## config.mk

```make
export PLATFORM = asap7
export DESIGN_NAME = s100_io_responder
export DESIGN_NICKNAME = d
export VERILOG_FILES = /design/src/rtl/s100_io_responder.sv
export SDC_FILE = /design/constraint.sdc
export NUM_CORES = 1
export LEC_CHECK = 0
export BUFFER_PORTS_ARGS = -buffer_cell BUFx2_ASAP7_75t_R
export CAP_MARGIN = 10
export CORE_MARGIN = 1
export CORE_UTILIZATION = 35
export CORNER = WC
export CTS_CLUSTER_SIZE = 12
export DETAILED_ROUTE_END_ITERATION = 7
export GPL_TIMING_DRIVEN = 1
export HOLD_SLACK_MARGIN = 3.0
export PLACE_DENSITY_LB_ADDON = 0.2
export SETUP_SLACK_MARGIN = 30.0
export SLEW_MARGIN = 20
export SYNTH_ARGS = -nofsm -noshare
export SYNTH_HDL_FRONTEND = slang
export SYNTH_SLANG_ARGS = --single-unit
```

## constraint.sdc

```tcl
# times in ps, capacitances in fF
create_clock -name clockIn -period 780 [get_ports clockIn]
set_input_delay 234 -clock clockIn [delete_from_list [all_inputs] [get_ports clockIn]]
set_output_delay 234 -clock clockIn [all_outputs]
set_load 1 [all_outputs]
```

## src/rtl/s100_io_responder.sv

```systemverilog
// S-100 bus I/O-port responder.
// Decodes Z80 port cycles aimed at a small address window, stretches them with
// RDY wait states, captures OUT data into two byte registers (LED latch at
// offset 0, scratch at offset 1) and sources those registers back on IN cycles.
// Every bus input is resynchronised to clockIn before any decision is made.
module s100_io_responder #(
  parameter logic [7:0]  PORT_BASE   = 8'h40,
  parameter logic [7:0]  PORT_MASK   = 8'hFE,
  parameter int unsigned WAIT_CYCLES = 4,
  parameter logic [7:0]  TIMEOUT     = 8'd255
) (
  input  logic       clockIn,
  input  logic       sw1_reset_n,
  input  logic       s100_pSYNC,
  input  logic       s100_sINP,
  input  logic       s100_sOUT,
  input  logic [7:0] s100_adr,
  input  logic       s100_pDBIN,
  input  logic       s100_n_pWR,
  input  logic [7:0] s100_DO,
  output logic       rdy_pull,
  output logic [7:0] di_data,
  output logic       di_oe,
  output logic [7:0] led_reg,
  output logic [7:0] scratch_reg,
  output logic       wr_strobe,
  output logic       timeout_err
);

  // Wait-state load value; the counter is 8 bits wide like the timeout counter.
  localparam logic [7:0] WAIT_INIT = 8'(WAIT_CYCLES);

  // All asynchronous bus inputs, grouped so one synchroniser chain covers them.
  typedef struct packed {
    logic       psync;
    logic       sinp;
    logic       sout;
    logic       pdbin;
    logic       n_pwr;
    logic [7:0] adr;
    logic [7:0] dout;
  } bus_t;

  // Quiescent bus: strobes inactive, n_pWR high so reset release never looks
  // like a write-strobe fall.
  localparam bus_t BUS_IDLE = '{psync: 1'b0, sinp: 1'b0, sout: 1'b0,
                                pdbin: 1'b0, n_pwr: 1'b1,
                                adr: 8'h00, dout: 8'h00};

  typedef enum logic [1:0] {
    S_IDLE,
    S_WAIT,
    S_XFER,
    S_DONE
  } state_t;

  bus_t       bus_raw;
  bus_t       bus_meta;
  bus_t       bus_sync;
  logic       psync_d;
  logic       pdbin_d;
  logic       n_pwr_d;

  state_t     state, state_n;
  logic [7:0] wait_cnt, wait_cnt_n;
  logic [7:0] tmo_cnt, tmo_cnt_n;
  logic       lat_adr0, lat_adr0_n;
  logic       lat_read, lat_read_n;
  logic [7:0] di_data_n;
  logic [7:0] led_n;
  logic [7:0] scratch_n;
  logic       timeout_err_n;

  logic       psync_rise;
  logic       pdbin_fall;
  logic       n_pwr_fall;
  logic       addr_match;
  logic       hit;

  assign bus_raw = {s100_pSYNC, s100_sINP, s100_sOUT, s100_pDBIN, s100_n_pWR,
                    s100_adr, s100_DO};

  // Two-flop synchroniser plus one delayed copy of the strobes for edge detect.
  // NOTE: sequential state uses non-blocking (<=) so every flop samples the
  // pre-edge value of its neighbours; blocking here would collapse the chain.
  always_ff @(posedge clockIn or negedge sw1_reset_n) begin
    if (!sw1_reset_n) begin
      bus_meta <= BUS_IDLE;
      bus_sync <= BUS_IDLE;
      psync_d  <= 1'b0;
      pdbin_d  <= 1'b0;
      n_pwr_d  <= 1'b1;
    end else begin
      bus_meta <= bus_raw;
      bus_sync <= bus_meta;
      psync_d  <= bus_sync.psync;
      pdbin_d  <= bus_sync.pdbin;
      n_pwr_d  <= bus_sync.n_pwr;
    end
  end

  assign psync_rise = bus_sync.psync & ~psync_d;
  assign pdbin_fall = ~bus_sync.pdbin & pdbin_d;
  assign n_pwr_fall = ~bus_sync.n_pwr & n_pwr_d;

  // A cycle is ours only when exactly one of sINP/sOUT is set and the
  // compared address bits land in the window.
  assign addr_match = (bus_sync.adr & PORT_MASK) == (PORT_BASE & PORT_MASK);
  assign hit        = (bus_sync.sinp ^ bus_sync.sout) & addr_match;

  // State, counters, latched cycle info and the two byte registers.
  always_ff @(posedge clockIn or negedge sw1_reset_n) begin
    if (!sw1_reset_n) begin
      state       <= S_IDLE;
      wait_cnt    <= 8'h00;
      tmo_cnt     <= 8'h00;
      lat_adr0    <= 1'b0;
      lat_read    <= 1'b0;
      di_data     <= 8'h00;
      led_reg     <= 8'h00;
      scratch_reg <= 8'h00;
      timeout_err <= 1'b0;
    end else begin
      state       <= state_n;
      wait_cnt    <= wait_cnt_n;
      tmo_cnt     <= tmo_cnt_n;
      lat_adr0    <= lat_adr0_n;
      lat_read    <= lat_read_n;
      di_data     <= di_data_n;
      led_reg     <= led_n;
      scratch_reg <= scratch_n;
      timeout_err <= timeout_err_n;
    end
  end

  // Next-state decode, register updates and the bus-facing strobes.
  // NOTE: every signal written here gets a default first, otherwise a path
  // that skips it would infer a latch.
  always_comb begin
    state_n       = state;
    wait_cnt_n    = wait_cnt;
    tmo_cnt_n     = tmo_cnt;
    lat_adr0_n    = lat_adr0;
    lat_read_n    = lat_read;
    di_data_n     = di_data;
    led_n         = led_reg;
    scratch_n     = scratch_reg;
    timeout_err_n = timeout_err;
    rdy_pull      = 1'b0;
    di_oe         = 1'b0;
    wr_strobe     = 1'b0;

    unique case (state)
      S_IDLE: begin
        if (psync_rise && hit) begin
          lat_adr0_n = bus_sync.adr[0];
          lat_read_n = bus_sync.sinp;
          if (WAIT_CYCLES == 0) begin
            state_n   = S_XFER;
            tmo_cnt_n = 8'h00;
            di_data_n = bus_sync.adr[0] ? scratch_reg : led_reg;
          end else begin
            state_n    = S_WAIT;
            wait_cnt_n = WAIT_INIT;
          end
        end
      end

      S_WAIT: begin
        rdy_pull   = 1'b1;
        wait_cnt_n = wait_cnt - 8'd1;
        if (wait_cnt == 8'd1) begin
          state_n   = S_XFER;
          tmo_cnt_n = 8'h00;
          di_data_n = lat_adr0 ? scratch_reg : led_reg;
        end
      end

      S_XFER: begin
        tmo_cnt_n = tmo_cnt + 8'd1;
        if (lat_read) begin
          di_oe = bus_sync.pdbin;
          if (pdbin_fall) begin
            state_n = S_DONE;
          end else if (tmo_cnt == TIMEOUT) begin
            timeout_err_n = 1'b1;
            state_n       = S_IDLE;
          end
        end else begin
          if (n_pwr_fall) begin
            wr_strobe = 1'b1;
            if (lat_adr0) scratch_n = bus_sync.dout;
            else          led_n     = bus_sync.dout;
            state_n = S_DONE;
          end else if (tmo_cnt == TIMEOUT) begin
            timeout_err_n = 1'b1;
            state_n       = S_IDLE;
          end
        end
      end

      S_DONE: begin
        if (!bus_sync.psync && !bus_sync.pdbin && bus_sync.n_pwr) begin
          state_n = S_IDLE;
        end
      end

      default: state_n = S_IDLE;
    endcase
  end

endmodule

```

# Word level (Yosys, flattened, before mapping)
# Index checks and enable logic that the tools add are counted.
# totals
regBits,90
word_cells,88
# op_classes
n_addsub,2
n_eq_ne,11
n_mux,23
bitwise_logic,10
n_reduce_logical,16
# op_table
operator,count
$pmux W8 S2,2
$mux W8,3
$mux W2,7
$mux W1,10
$ne A2 B2 Y1 const B,5
$add A8 B1 Y8 const B,1
$eq A8 B1 Y1 const B,1
$eq A8 B8 Y1 const B,1
$pmux W2 S4,1
$reduce_and A2 Y1,4
$reduce_and A4 Y1,2
$sub A8 B1 Y8 const B,1
$eq A7 B6 Y1 const B,1
$reduce_and A3 Y1,2
$not A1 Y1,5
$and A1 B1 Y1,4
$eq A2 B2 Y1 const B,2
$reduce_bool A2 Y1,2
$logic_and A1 B1 Y1,3
$eq A2 B1 Y1 const B,1
$logic_not A1 Y1,2
$logic_not A2 Y1,1
$xor A1 B1 Y1,1

# Longest topological paths before layout
# Gate-level depths: netlist of the first run.
# logic_depth
word_depth,5
depth_mapped,6
mapped_depth_nobuf,4

# Worst setup path after synthesis of the first run
# OpenSTA, ideal clock, no wires.
# synth_timing
path_type,reg2out
startpoint,reg state[1]
endpoint,out wr_strobe
t_arrival_ps,248.2
required_ps,546.0
setup_slack_ps,297.8
path_stages_with_launch,5
cell_sequence,DFFASRHQNx1 INVx1 BUFx3 AND2x2 AND3x1
# synth_via
elab_chain_cells,2
# synth_lines
item,line_no,rtl
start: declaration,64,"state_t state, state_n;"
start signal: assignment,124,state <= state_n;
$eq A2 B2 Y1,153,unique case (state)
$mux W1,153,
end: declaration,26,"output logic wr_strobe,"
# No other way between the ends.

# Worst setup path in the final report of the first run
# Ends and elaborated chain as after synthesis.

==> results of run 1 <==
[path summary, 6_finish.rpt]
check | cells past startpoint | startpoint | endpoint
setup / recovery | 4 | state[1] | wr_strobe
hold / removal | 1 | bus_meta[10] | bus_sync[10]
setup reg to reg | 4 | state[0] | tmo_cnt[6]
hold reg to reg | 1 | bus_meta[10] | bus_sync[10]
max in group asynchronous | 2 | sw1_reset_n | led_reg[3]
min in group asynchronous | 1 | sw1_reset_n | bus_meta[15]
[cell usage in the layout, fill, tap and decap left out, types with 5 or more instances in the layout]
master / n
DFFASRHQNx1: 90
TIEHIx1: 90
INVx1: 66
BUFx2: 50
NAND2x1: 32
OA21x2: 18
AO21x1: 17
AND2x2: 11
OA211x2: 10
BUFx4: 10
AND3x1: 9
AND4x1: 7
NOR2x1: 5
[Yosys cell counts (2+ instances only)]
cell type | n | area [um^2]
AO32x1 | 2 | 0.2333
XOR2x2 | 3 | 0.4811
OAI21x1 | 4 | 0.4666
AND5x1 | 3 | 0.3499
AND2x2 | 11 | 0.9623
NOR2x1 | 5 | 0.4374
OR3x1 | 3 | 0.2624
NAND2x1 | 32 | 2.799
OA31x2 | 2 | 0.4374
OA21x2 | 18 | 1.837
DFFASRHQNx1 | 90 | 34.12
AOI21x1 | 4 | 0.4666
BUFx3 | 2 | 0.1750
BUFx2 | 10 | 0.7290
OR4x2 | 4 | 0.4666
OR4x1 | 4 | 0.4082
AND4x1 | 7 | 0.7144
OR2x2 | 2 | 0.1750
INVx1 | 66 | 2.887
AND3x1 | 9 | 0.7873
AND5x2 | 2 | 0.5832
OA211x2 | 10 | 1.166
AO21x1 | 17 | 1.487
OR5x1 | 2 | 0.2333
[power by group through the flow]
stage	logic, mW	clock network, mW	registers, mW
floorplan	0.0651	0	0.120
global placement	0.0742	0	0.125
detailed placement	0.0747	0	0.125
CTS	0.0748	0.0673	0.123
global route	0.0791	0.0702	0.124
finish	0.0745	0.0653	0.123
[kinds of logic after synthesis]
logic type | after synthesis
flops | 90
simple gates | 87
buf+inv | 79
compound gates | 60
xor+xnor | 3
other cells | 1
[per-layer routing]
metal,routed length [um],global-route usage (%),vias to the layer above
M1,-,-,1214
M2,359,12.09,1765
M3,390,9.557,131
M4,59,1.895,37
M5,39,2.685,0
M6,0,0,0
M7,0,0,-
[final cells by class]
| type | instances | area [um^2] |
|---|---|---|
| Timing Repair Buffer | 51 | 3.791 |
| Tie cell | 90 | 3.937 |
| Clock inverter | 3 | 0.2187 |
| Sequential cell | 90 | 34.12 |
| Inverter | 66 | 2.887 |
| Multi-Input combinational cell | 150 | 15.57 |
| Tap cell | 90 | 2.624 |
| Fill cell | 771 | 84.84 |
| Clock buffer | 13 | 1.604 |
[critical path, cell delays in order, from the launching register on]
cell and delay [ps]:
DFFASRHQNx1 153, INVx1 99, AND2x2 60, AND3x1 41, BUFx2 29
==> run summary, run 1 <==
outcome = complete, no violations
clk_skew = 6.175 ps
n_diodes = 0
Mapped Cells = 320
TritonCTS clock tree = built
worst-path maximum fanout = 13
Layout area overhead = 20.65%
Reg power frac = 46.7%
Clock Path Buffers = 2
setup TNS = 0 ps
simple-gate share of the synthesized area = 16.03%
Vias = 3,147
largest family of logic cells by synthesized area = simple AND/OR/NAND/NOR gates
Logic pwr share = 28.4%
share of layout cells above drive strength 1 = 26.35%
slew at the pin closest to its max-slew limit = 221.2 ps
Hold WC Path Type = reg2reg
DRC Markers = 0
Post-DP Area = 62.93 um^2
Max VDD drop = 0.8443 mV
CP Capture Type = output port
YS warnings = 1
GRT overflow = 0
post_cts resized = 0
Routed wire per std cell = 1.533 um
Overall Global Routing Usage = 5.284%
Leak = 565.2 nW
first-pass GRT wire length = 1406 um
top flop regs = bus_meta: 21 flops, bus_sync: 21 flops
post-route cell area = 64.75 um^2
hold buffers post-CTS = 0
r2r setup slk = 251 ps
die area = 206.9 um^2
fin crit period = 711.9 ps
Setup CP Type = reg2out
largest net degree at the start of global routing = 48
async set-reset flop share out of synthesis = 100.0%
CTS root buf = BUFx4
drt pass-1 iters = 3
setup bufs post-CTS = 0
vias in the first global route = 3,034
row cnt = 45
antenna viol nets, final = 0
Core ar. = 149.6 um^2
initial core utilization = 35.88%
die height = 14.38 um
number of setup violations in the final report = 0
Sw Ratio = 33.40%
Critical Path Start Type = flip-flop
top_reg_cell synth = DFFASRHQNx1
RSZ-0062 raised after global routing = false
Die Wd = 14.38 um
IO Port Bufs = 50
clock latency on the worst-skew pair = 93 ps
Core Util, Final = 43.28%
Hold Slack = 61.50 ps
crit share post-route = 91.27%
xor/xnor share of the synthesized area = 0.8965%
Achievable Freq = 1405 MHz
post-synthesis compound-gate area fraction = 12.09%
Netlist cell types = 32
total wire length = 848 um
htree depth = 3
clk slew on worst S/H paths = 39 ps
setup ws final = 68.08 ps
switching power = 87.67 uW
CP required = 546 ps
Power Density = 4054 nW/um^2
arrival time of the worst setup path = 478 ps
Power Total = 262.5 uW
placed insts = 537
Pins Over Slew Limit = 0
Finished Layout Cells = 553
Via density = 5.691
Hold Fails Final Rpt = 0
Post-Syn Area per Cell = 0.1677 um^2
Worst slew margin = 30.88%
CTS buffer count = 9
count of boundary I/O pins = 51
Clock power frac = 24.9%
post-synthesis adder-cell area fraction = 0%
GPL Wtd Cong = 0.5375
Int Power = 174.2 uW
Yosys reg bits = 90
Final nets = 481
sequential share of the synthesized area = 63.57%
Iteration-0 DRC Markers = 62
Max Cap Violations = 0
Mapped Area = 53.67 um^2
clk sinks = 90
Setup WS pre-CTS = 178.0 ps
DP HPWL = 617.9 um
Note: power is estimated with default switching activity, not from simulation.
==> run 2: changes to the inputs <==
==> constraint.sdc (replaced) <==
# times in ps, capacitances in fF
create_clock -name clockIn -period 890 [get_ports clockIn]
set_input_delay 267 -clock clockIn [delete_from_list [all_inputs] [get_ports clockIn]]
set_output_delay 267 -clock clockIn [all_outputs]
set_load 1 [all_outputs]
==> run summary, run 2 (synthesized netlist as in run 1, its figures left out) <==
Core ar. = 149.6 um^2 (unchanged)
Int Power = 143.3 uW (-18%)
Leak = 558.2 nW (-1.3%)
IO Port Bufs = 50 (unchanged)
drt pass-1 iters = 2 (-1)
share of layout cells above drive strength 1 = 26.35% (unchanged)
outcome = complete, no violations
Overall Global Routing Usage = 5.528% (+0.24 points)
Hold WC Path Type = reg2reg
total wire length = 865 um (+2.0%)
Sw Ratio = 35.89% (+2.5 points)
RSZ-0062 raised after global routing = false
Max VDD drop = 0.6967 mV (-17%)
worst-path maximum fanout = 13 (unchanged)
grt peak-use layer = M2
first-pass GRT wire length = 1444 um (+2.7%)
largest net degree at the start of global routing = 58 (+21%)
die height = 14.38 um (unchanged)
Vias = 3,146 (-0.032%)
clk sinks = 90 (unchanged)
clock latency on the worst-skew pair = 95 ps (+2 ps)
Max Cap Violations = 0 (unchanged)
Power Total = 224.4 uW (-14%)
CTS root buf = BUFx4
post_cts resized = 0 (unchanged)
DP HPWL = 640.4 um (+3.6%)
CP Cell Sequence = INVx1, AND2x2, AND3x1, BUFx2
Hold Fails Final Rpt = 0 (unchanged)
arrival time of the worst setup path = 479 ps (about the same)
switching power = 80.55 uW (-8.1%)
CTS buffer count = 9 (unchanged)
die area = 206.9 um^2 (unchanged)
Pins Over Slew Limit = 0 (unchanged)
Iteration-0 DRC Markers = 77 (+24%)
Power Density = 3470 nW/um^2 (-14%)
setup bufs post-CTS = 0 (unchanged)
M4 GRT Util = 1.989% (+0.095 points)
GRT overflow = 0 (unchanged)
number of setup violations in the final report = 0 (unchanged)
htree depth = 3 (unchanged)
antenna viol nets, final = 0 (unchanged)
setup TNS = 0 ps (unchanged)
Clock Path Buffers = 2 (unchanged)
Worst slew margin = 30.65% (-0.23 points)
TritonCTS clock tree = built
hold buffers post-CTS = 0 (unchanged)
top flop regs = bus_meta: 21 flops, bus_sync: 21 flops
CP required = 623 ps (+77 ps)
count of boundary I/O pins = 51 (unchanged)
Reg power frac = 47.9% (+1.2 points)
initial core utilization = 35.88% (unchanged)
Via density = 5.689 (about the same)
crit share post-route = 83.77%
Achievable Freq = 1341 MHz
Setup CP Type = reg2out
M3 Usage GRT = 10.17% (+0.61 points)
placed insts = 537 (unchanged)
Finished Layout Cells = 553 (unchanged)
Clock power frac = 23.0% (-1.9 points)
clk slew on worst S/H paths = 42 ps (+3 ps)
fin crit period = 745.5 ps
vias in the first global route = 3,026 (-0.26%)
row cnt = 45 (unchanged)
DRC Markers = 0 (unchanged)
Die Wd = 14.38 um (unchanged)
Core Util, Final = 43.24% (-0.049 points)
Critical Path Start Type = flip-flop
Logic pwr share = 29.1% (+0.7 points)
GPL Wtd Cong = 0.5426 (+0.95%)
Max stage delay on crit path = 153 ps (about the same)
slew at the pin closest to its max-slew limit = 221.9 ps (+0.7481 ps)
Routed wire per std cell = 1.564 um (+2.0%)
clk_skew = 6.545 ps (+0.3699 ps)
CP Capture Type = output port
Layout area overhead = 20.51%
slowest CP cell = DFFASRHQNx1
n_diodes = 0 (unchanged)
commonest cells after routing, fill and taps aside = DFFASRHQNx1, TIEHIx1, INVx1
M2 Use GR = 12.29% (+0.20 points)
Final nets = 481 (unchanged)
[run 2: cell types whose count changed in the layout (fill, tap and decap cells not counted), sizes merged]
cell and delta:
BUF -4, INV +3, CKINVDC +1
[run 2: final cells by class]
type | instances | area (um^2)
Fill cell | 759 | 84.91
Timing Repair Buffer | 51 | 3.762
Clock inverter | 7 | 0.8602
Tap cell | 90 | 2.624
Sequential cell | 90 | 34.12
Multi-Input combinational cell | 150 | 15.57
Tie cell | 90 | 3.937
Clock buffer | 9 | 0.9185
Inverter | 66 | 2.887
[run 2: path summary, 6_finish.rpt]
| path | from | endpoint | slack, ps | cells after the start |
|---|---|---|---|---|
| min | bus_meta[20] | bus_sync[20] | 60 | 1 |
| max reg2reg | state[0] | tmo_cnt[6] | 356 | 4 |
| max | state[1] | wr_strobe | 144 | 4 |
| min reg2reg | bus_meta[20] | bus_sync[20] | 60 | 1 |
| min in group asynchronous | sw1_reset_n | bus_meta[9] | 203 | 1 |
| max in group asynchronous | sw1_reset_n | led_reg[4] | 502 | 2 |
[run 2: stage by stage]
stage / area [um^2] / setup slack, ps / hold slack, ps
after global placement: 62.90 / 267.4 / 67.39
after global routing: 64.68 / 117.0 / 62.31
after detailed placement: 62.90 / 254.6 / 68.21
after CTS: 64.68 / 139.1 / 60.24
after floorplan: 57.56 / 374.8 / 67.23
final: 64.68 / 144.5 / 60.07
[run 2: metal layers]
metal,routed length (um),vias to the layer above
M1,-,1214
M2,362,1760
M3,402,132
M4,58,40
M5,41,0
M6,0,0
M7,0,-
[run 2: worst max-delay path, delay by kind of cell (launching register included)]
family / cells / cell delay [ps]
buffers and inverters: 2 / 129
DFF: 1 / 153
and+or+nand+nor: 2 / 100
[run 2: power by group through the flow]
stage	logic, mW	registers (mW)	clock network (mW)
2_1_floorplan	0.0571	0.105	0
3_3_place_gp	0.0651	0.109	0
3_5_place_dp	0.0658	0.110	0
4_1_cts	0.0659	0.107	0.0530
5_1_grt	0.0695	0.109	0.0560
6_report	0.0654	0.107	0.0516
==> run 3: changes to the inputs <==
==> constraint.sdc (replaced) <==
# times in ps, capacitances in fF
create_clock -name clockIn -period 685 [get_ports clockIn]
set_input_delay 205.5 -clock clockIn [delete_from_list [all_inputs] [get_ports clockIn]]
set_output_delay 205.5 -clock clockIn [all_outputs]
set_load 1 [all_outputs]
==> run summary, run 3 (synthesized netlist as in run 1, its figures left out) <==
clk sinks = 90 (unchanged)
slowest CP cell = DFFASRHQNx1
crit share post-route = 88.18%
commonest cells after routing, fill and taps aside = DFFASRHQNx1, TIEHIx1, INVx1
row cnt = 45 (unchanged)
Max VDD drop = 1.031 mV (+48%)
slew at the pin closest to its max-slew limit = 152.5 ps (-69.41 ps)
vias in the first global route = 3,016 (-0.33%)
first-pass GRT wire length = 1439 um (-0.35%)
largest net degree at the start of global routing = 37 (-36%)
post_cts resized = 0 (unchanged)
CP required = 480 ps (-144 ps)
Worst slew margin = 52.33% (+22 points)
Max stage delay on crit path = 154 ps (about the same)
hold_sp = bus_meta[13]
n_diodes = 0 (unchanged)
CTS root buf = BUFx4
Hold Slack = 62.32 ps (+2.249 ps)
share of layout cells above drive strength 1 = 26.98% (+0.63 points)
M2 Use GR = 12.24% (-0.051 points)
Worst R2R Start = state[1]
Power Density = 4540 nW/um^2 (+31%)
Core Util, Final = 43.36% (+0.13 points)
Crit path depth = 4 (unchanged)
DRC Markers = 0 (unchanged)
sink of the worst hold path = bus_sync[13]
CP Cell Sequence = INVx1, AND2x2, AND3x1, BUFx2
Achievable Freq = 1655 MHz
worst-path maximum fanout = 13 (unchanged)
Routed wire per std cell = 1.535 um (-1.9%)
Via density = 5.736 (+0.83%)
Worst path top cell family by delay = flip-flops
Max Cap Violations = 0 (unchanged)
Hold Crit Depth = 1 (unchanged)
initial core utilization = 35.88% (unchanged)
die area = 206.9 um^2 (unchanged)
Core ar. = 149.6 um^2 (unchanged)
reg2reg end = tmo_cnt[6]
Final nets = 485 (+0.83%)
GPL Wtd Cong = 0.5805 (+7.0%)
antenna viol nets, final = 0 (unchanged)
grt peak-use layer = M2
Layout area overhead = 20.86%
htree depth = 3 (unchanged)
clock latency on the worst-skew pair = 96 ps (about the same)
Pins Over Slew Limit = 0 (unchanged)
DP HPWL = 642.1 um (+0.27%)
drt pass-1 iters = 4 (+2)
Critical Path Start Type = flip-flop
setup bufs post-CTS = 0 (unchanged)
setup TNS = 0 ps (unchanged)
fin crit period = 604.1 ps
count of boundary I/O pins = 51 (unchanged)
CP Capture Type = output port
total wire length = 855 um (-1.2%)
M4 GRT Util = 2.084% (+0.095 points)
GRT overflow = 0 (unchanged)
Leak = 566.7 nW (+1.5%)
TritonCTS clock tree = built
clk slew on worst S/H paths = 40 ps (-2 ps)
CP bufs+invs = 2 (unchanged)
Setup CP Type = reg2out
Die Wd = 14.38 um (unchanged)
die height = 14.38 um (unchanged)
r2r setup slk = 201 ps (-156 ps)
arrival time of the worst setup path = 399 ps (-80 ps)
Iteration-0 DRC Markers = 78 (+1.3%)
Clock Path Buffers = 2 (unchanged)
Hold Fails Final Rpt = 0 (unchanged)
RSZ-0062 raised after global routing = false
number of setup violations in the final report = 0 (unchanged)
top flop regs = bus_meta: 21 flops, bus_sync: 21 flops
IO Port Bufs = 50 (unchanged)
M3 Usage GRT = 9.674% (-0.50 points)
Vias = 3,195 (+1.6%)
hold buffers post-CTS = 0 (unchanged)
Hold WC Path Type = reg2reg
Power Total = 294.5 uW (+31%)
outcome = complete, no violations
CTS buffer count = 9 (unchanged)
Overall Global Routing Usage = 5.395% (-0.13 points)
Register-to-Register Path Depth = 4 (unchanged)
clk_skew = 7.780 ps (+1.235 ps)
filler cell count = 803 (+5.8%)
[run 3: layer usage]
| layer | share of wire, % | vias up | routed length, um |
|---|---|---|---|
| M1 | - | 1222 | - |
| M2 | 40 | 1777 | 341 |
| M3 | 47 | 149 | 399 |
| M4 | 8.0 | 47 | 68 |
| M5 | 5.3 | 0 | 45 |
| M6 | 0 | 0 | 0 |
| M7 | 0 | - | 0 |
[run 3: per-stage QoR]
step | std cells | area, um^2 | worst slack [ps]
final | 557 | 64.87 | 80.95
after global routing | 557 | 64.87 | 62.70
after CTS | 557 | 64.87 | 78.42
after detailed placement | 541 | 63.22 | 190.3
after global placement | 541 | 63.22 | 197.0
after floorplan | 409 | 57.56 | 231.3
[run 3: report_power, final]
part	switching [mW]	leakage [nW]	internal (mW)	total, mW
clock network	0.0413	27.5	0.0276	0.0689
registers	0.0164	202	0.120	0.137
logic	0.0448	337	0.0435	0.0887
total	0.102	567	0.191	0.294
[run 3: how the worst max path moves through the flow]
stage,from,to,slack (ps)
final,state[1],wr_strobe,81
after detailed placement,state[1],wr_strobe,190
after CTS,state[1],wr_strobe,78
after floorplan,state[1],wr_strobe,231
after global placement,state[1],wr_strobe,197
after global routing,state[1],wr_strobe,63
[run 3: layout make-up]
cell class / count / area, um^2 / share of cell area, %
clock buffers: 11 / 1.196 / 1.843
clock inverters: 5 / 0.4520 / 0.6968
inverters: 66 / 2.887 / 4.450
multi-input cells: 150 / 15.57 / 24.01
flip-flops and latches: 90 / 34.12 / 52.60
well taps: 90 / 2.624 / 4.046
tie cells: 90 / 3.937 / 6.069
repair buffers: 55 / 4.082 / 6.294
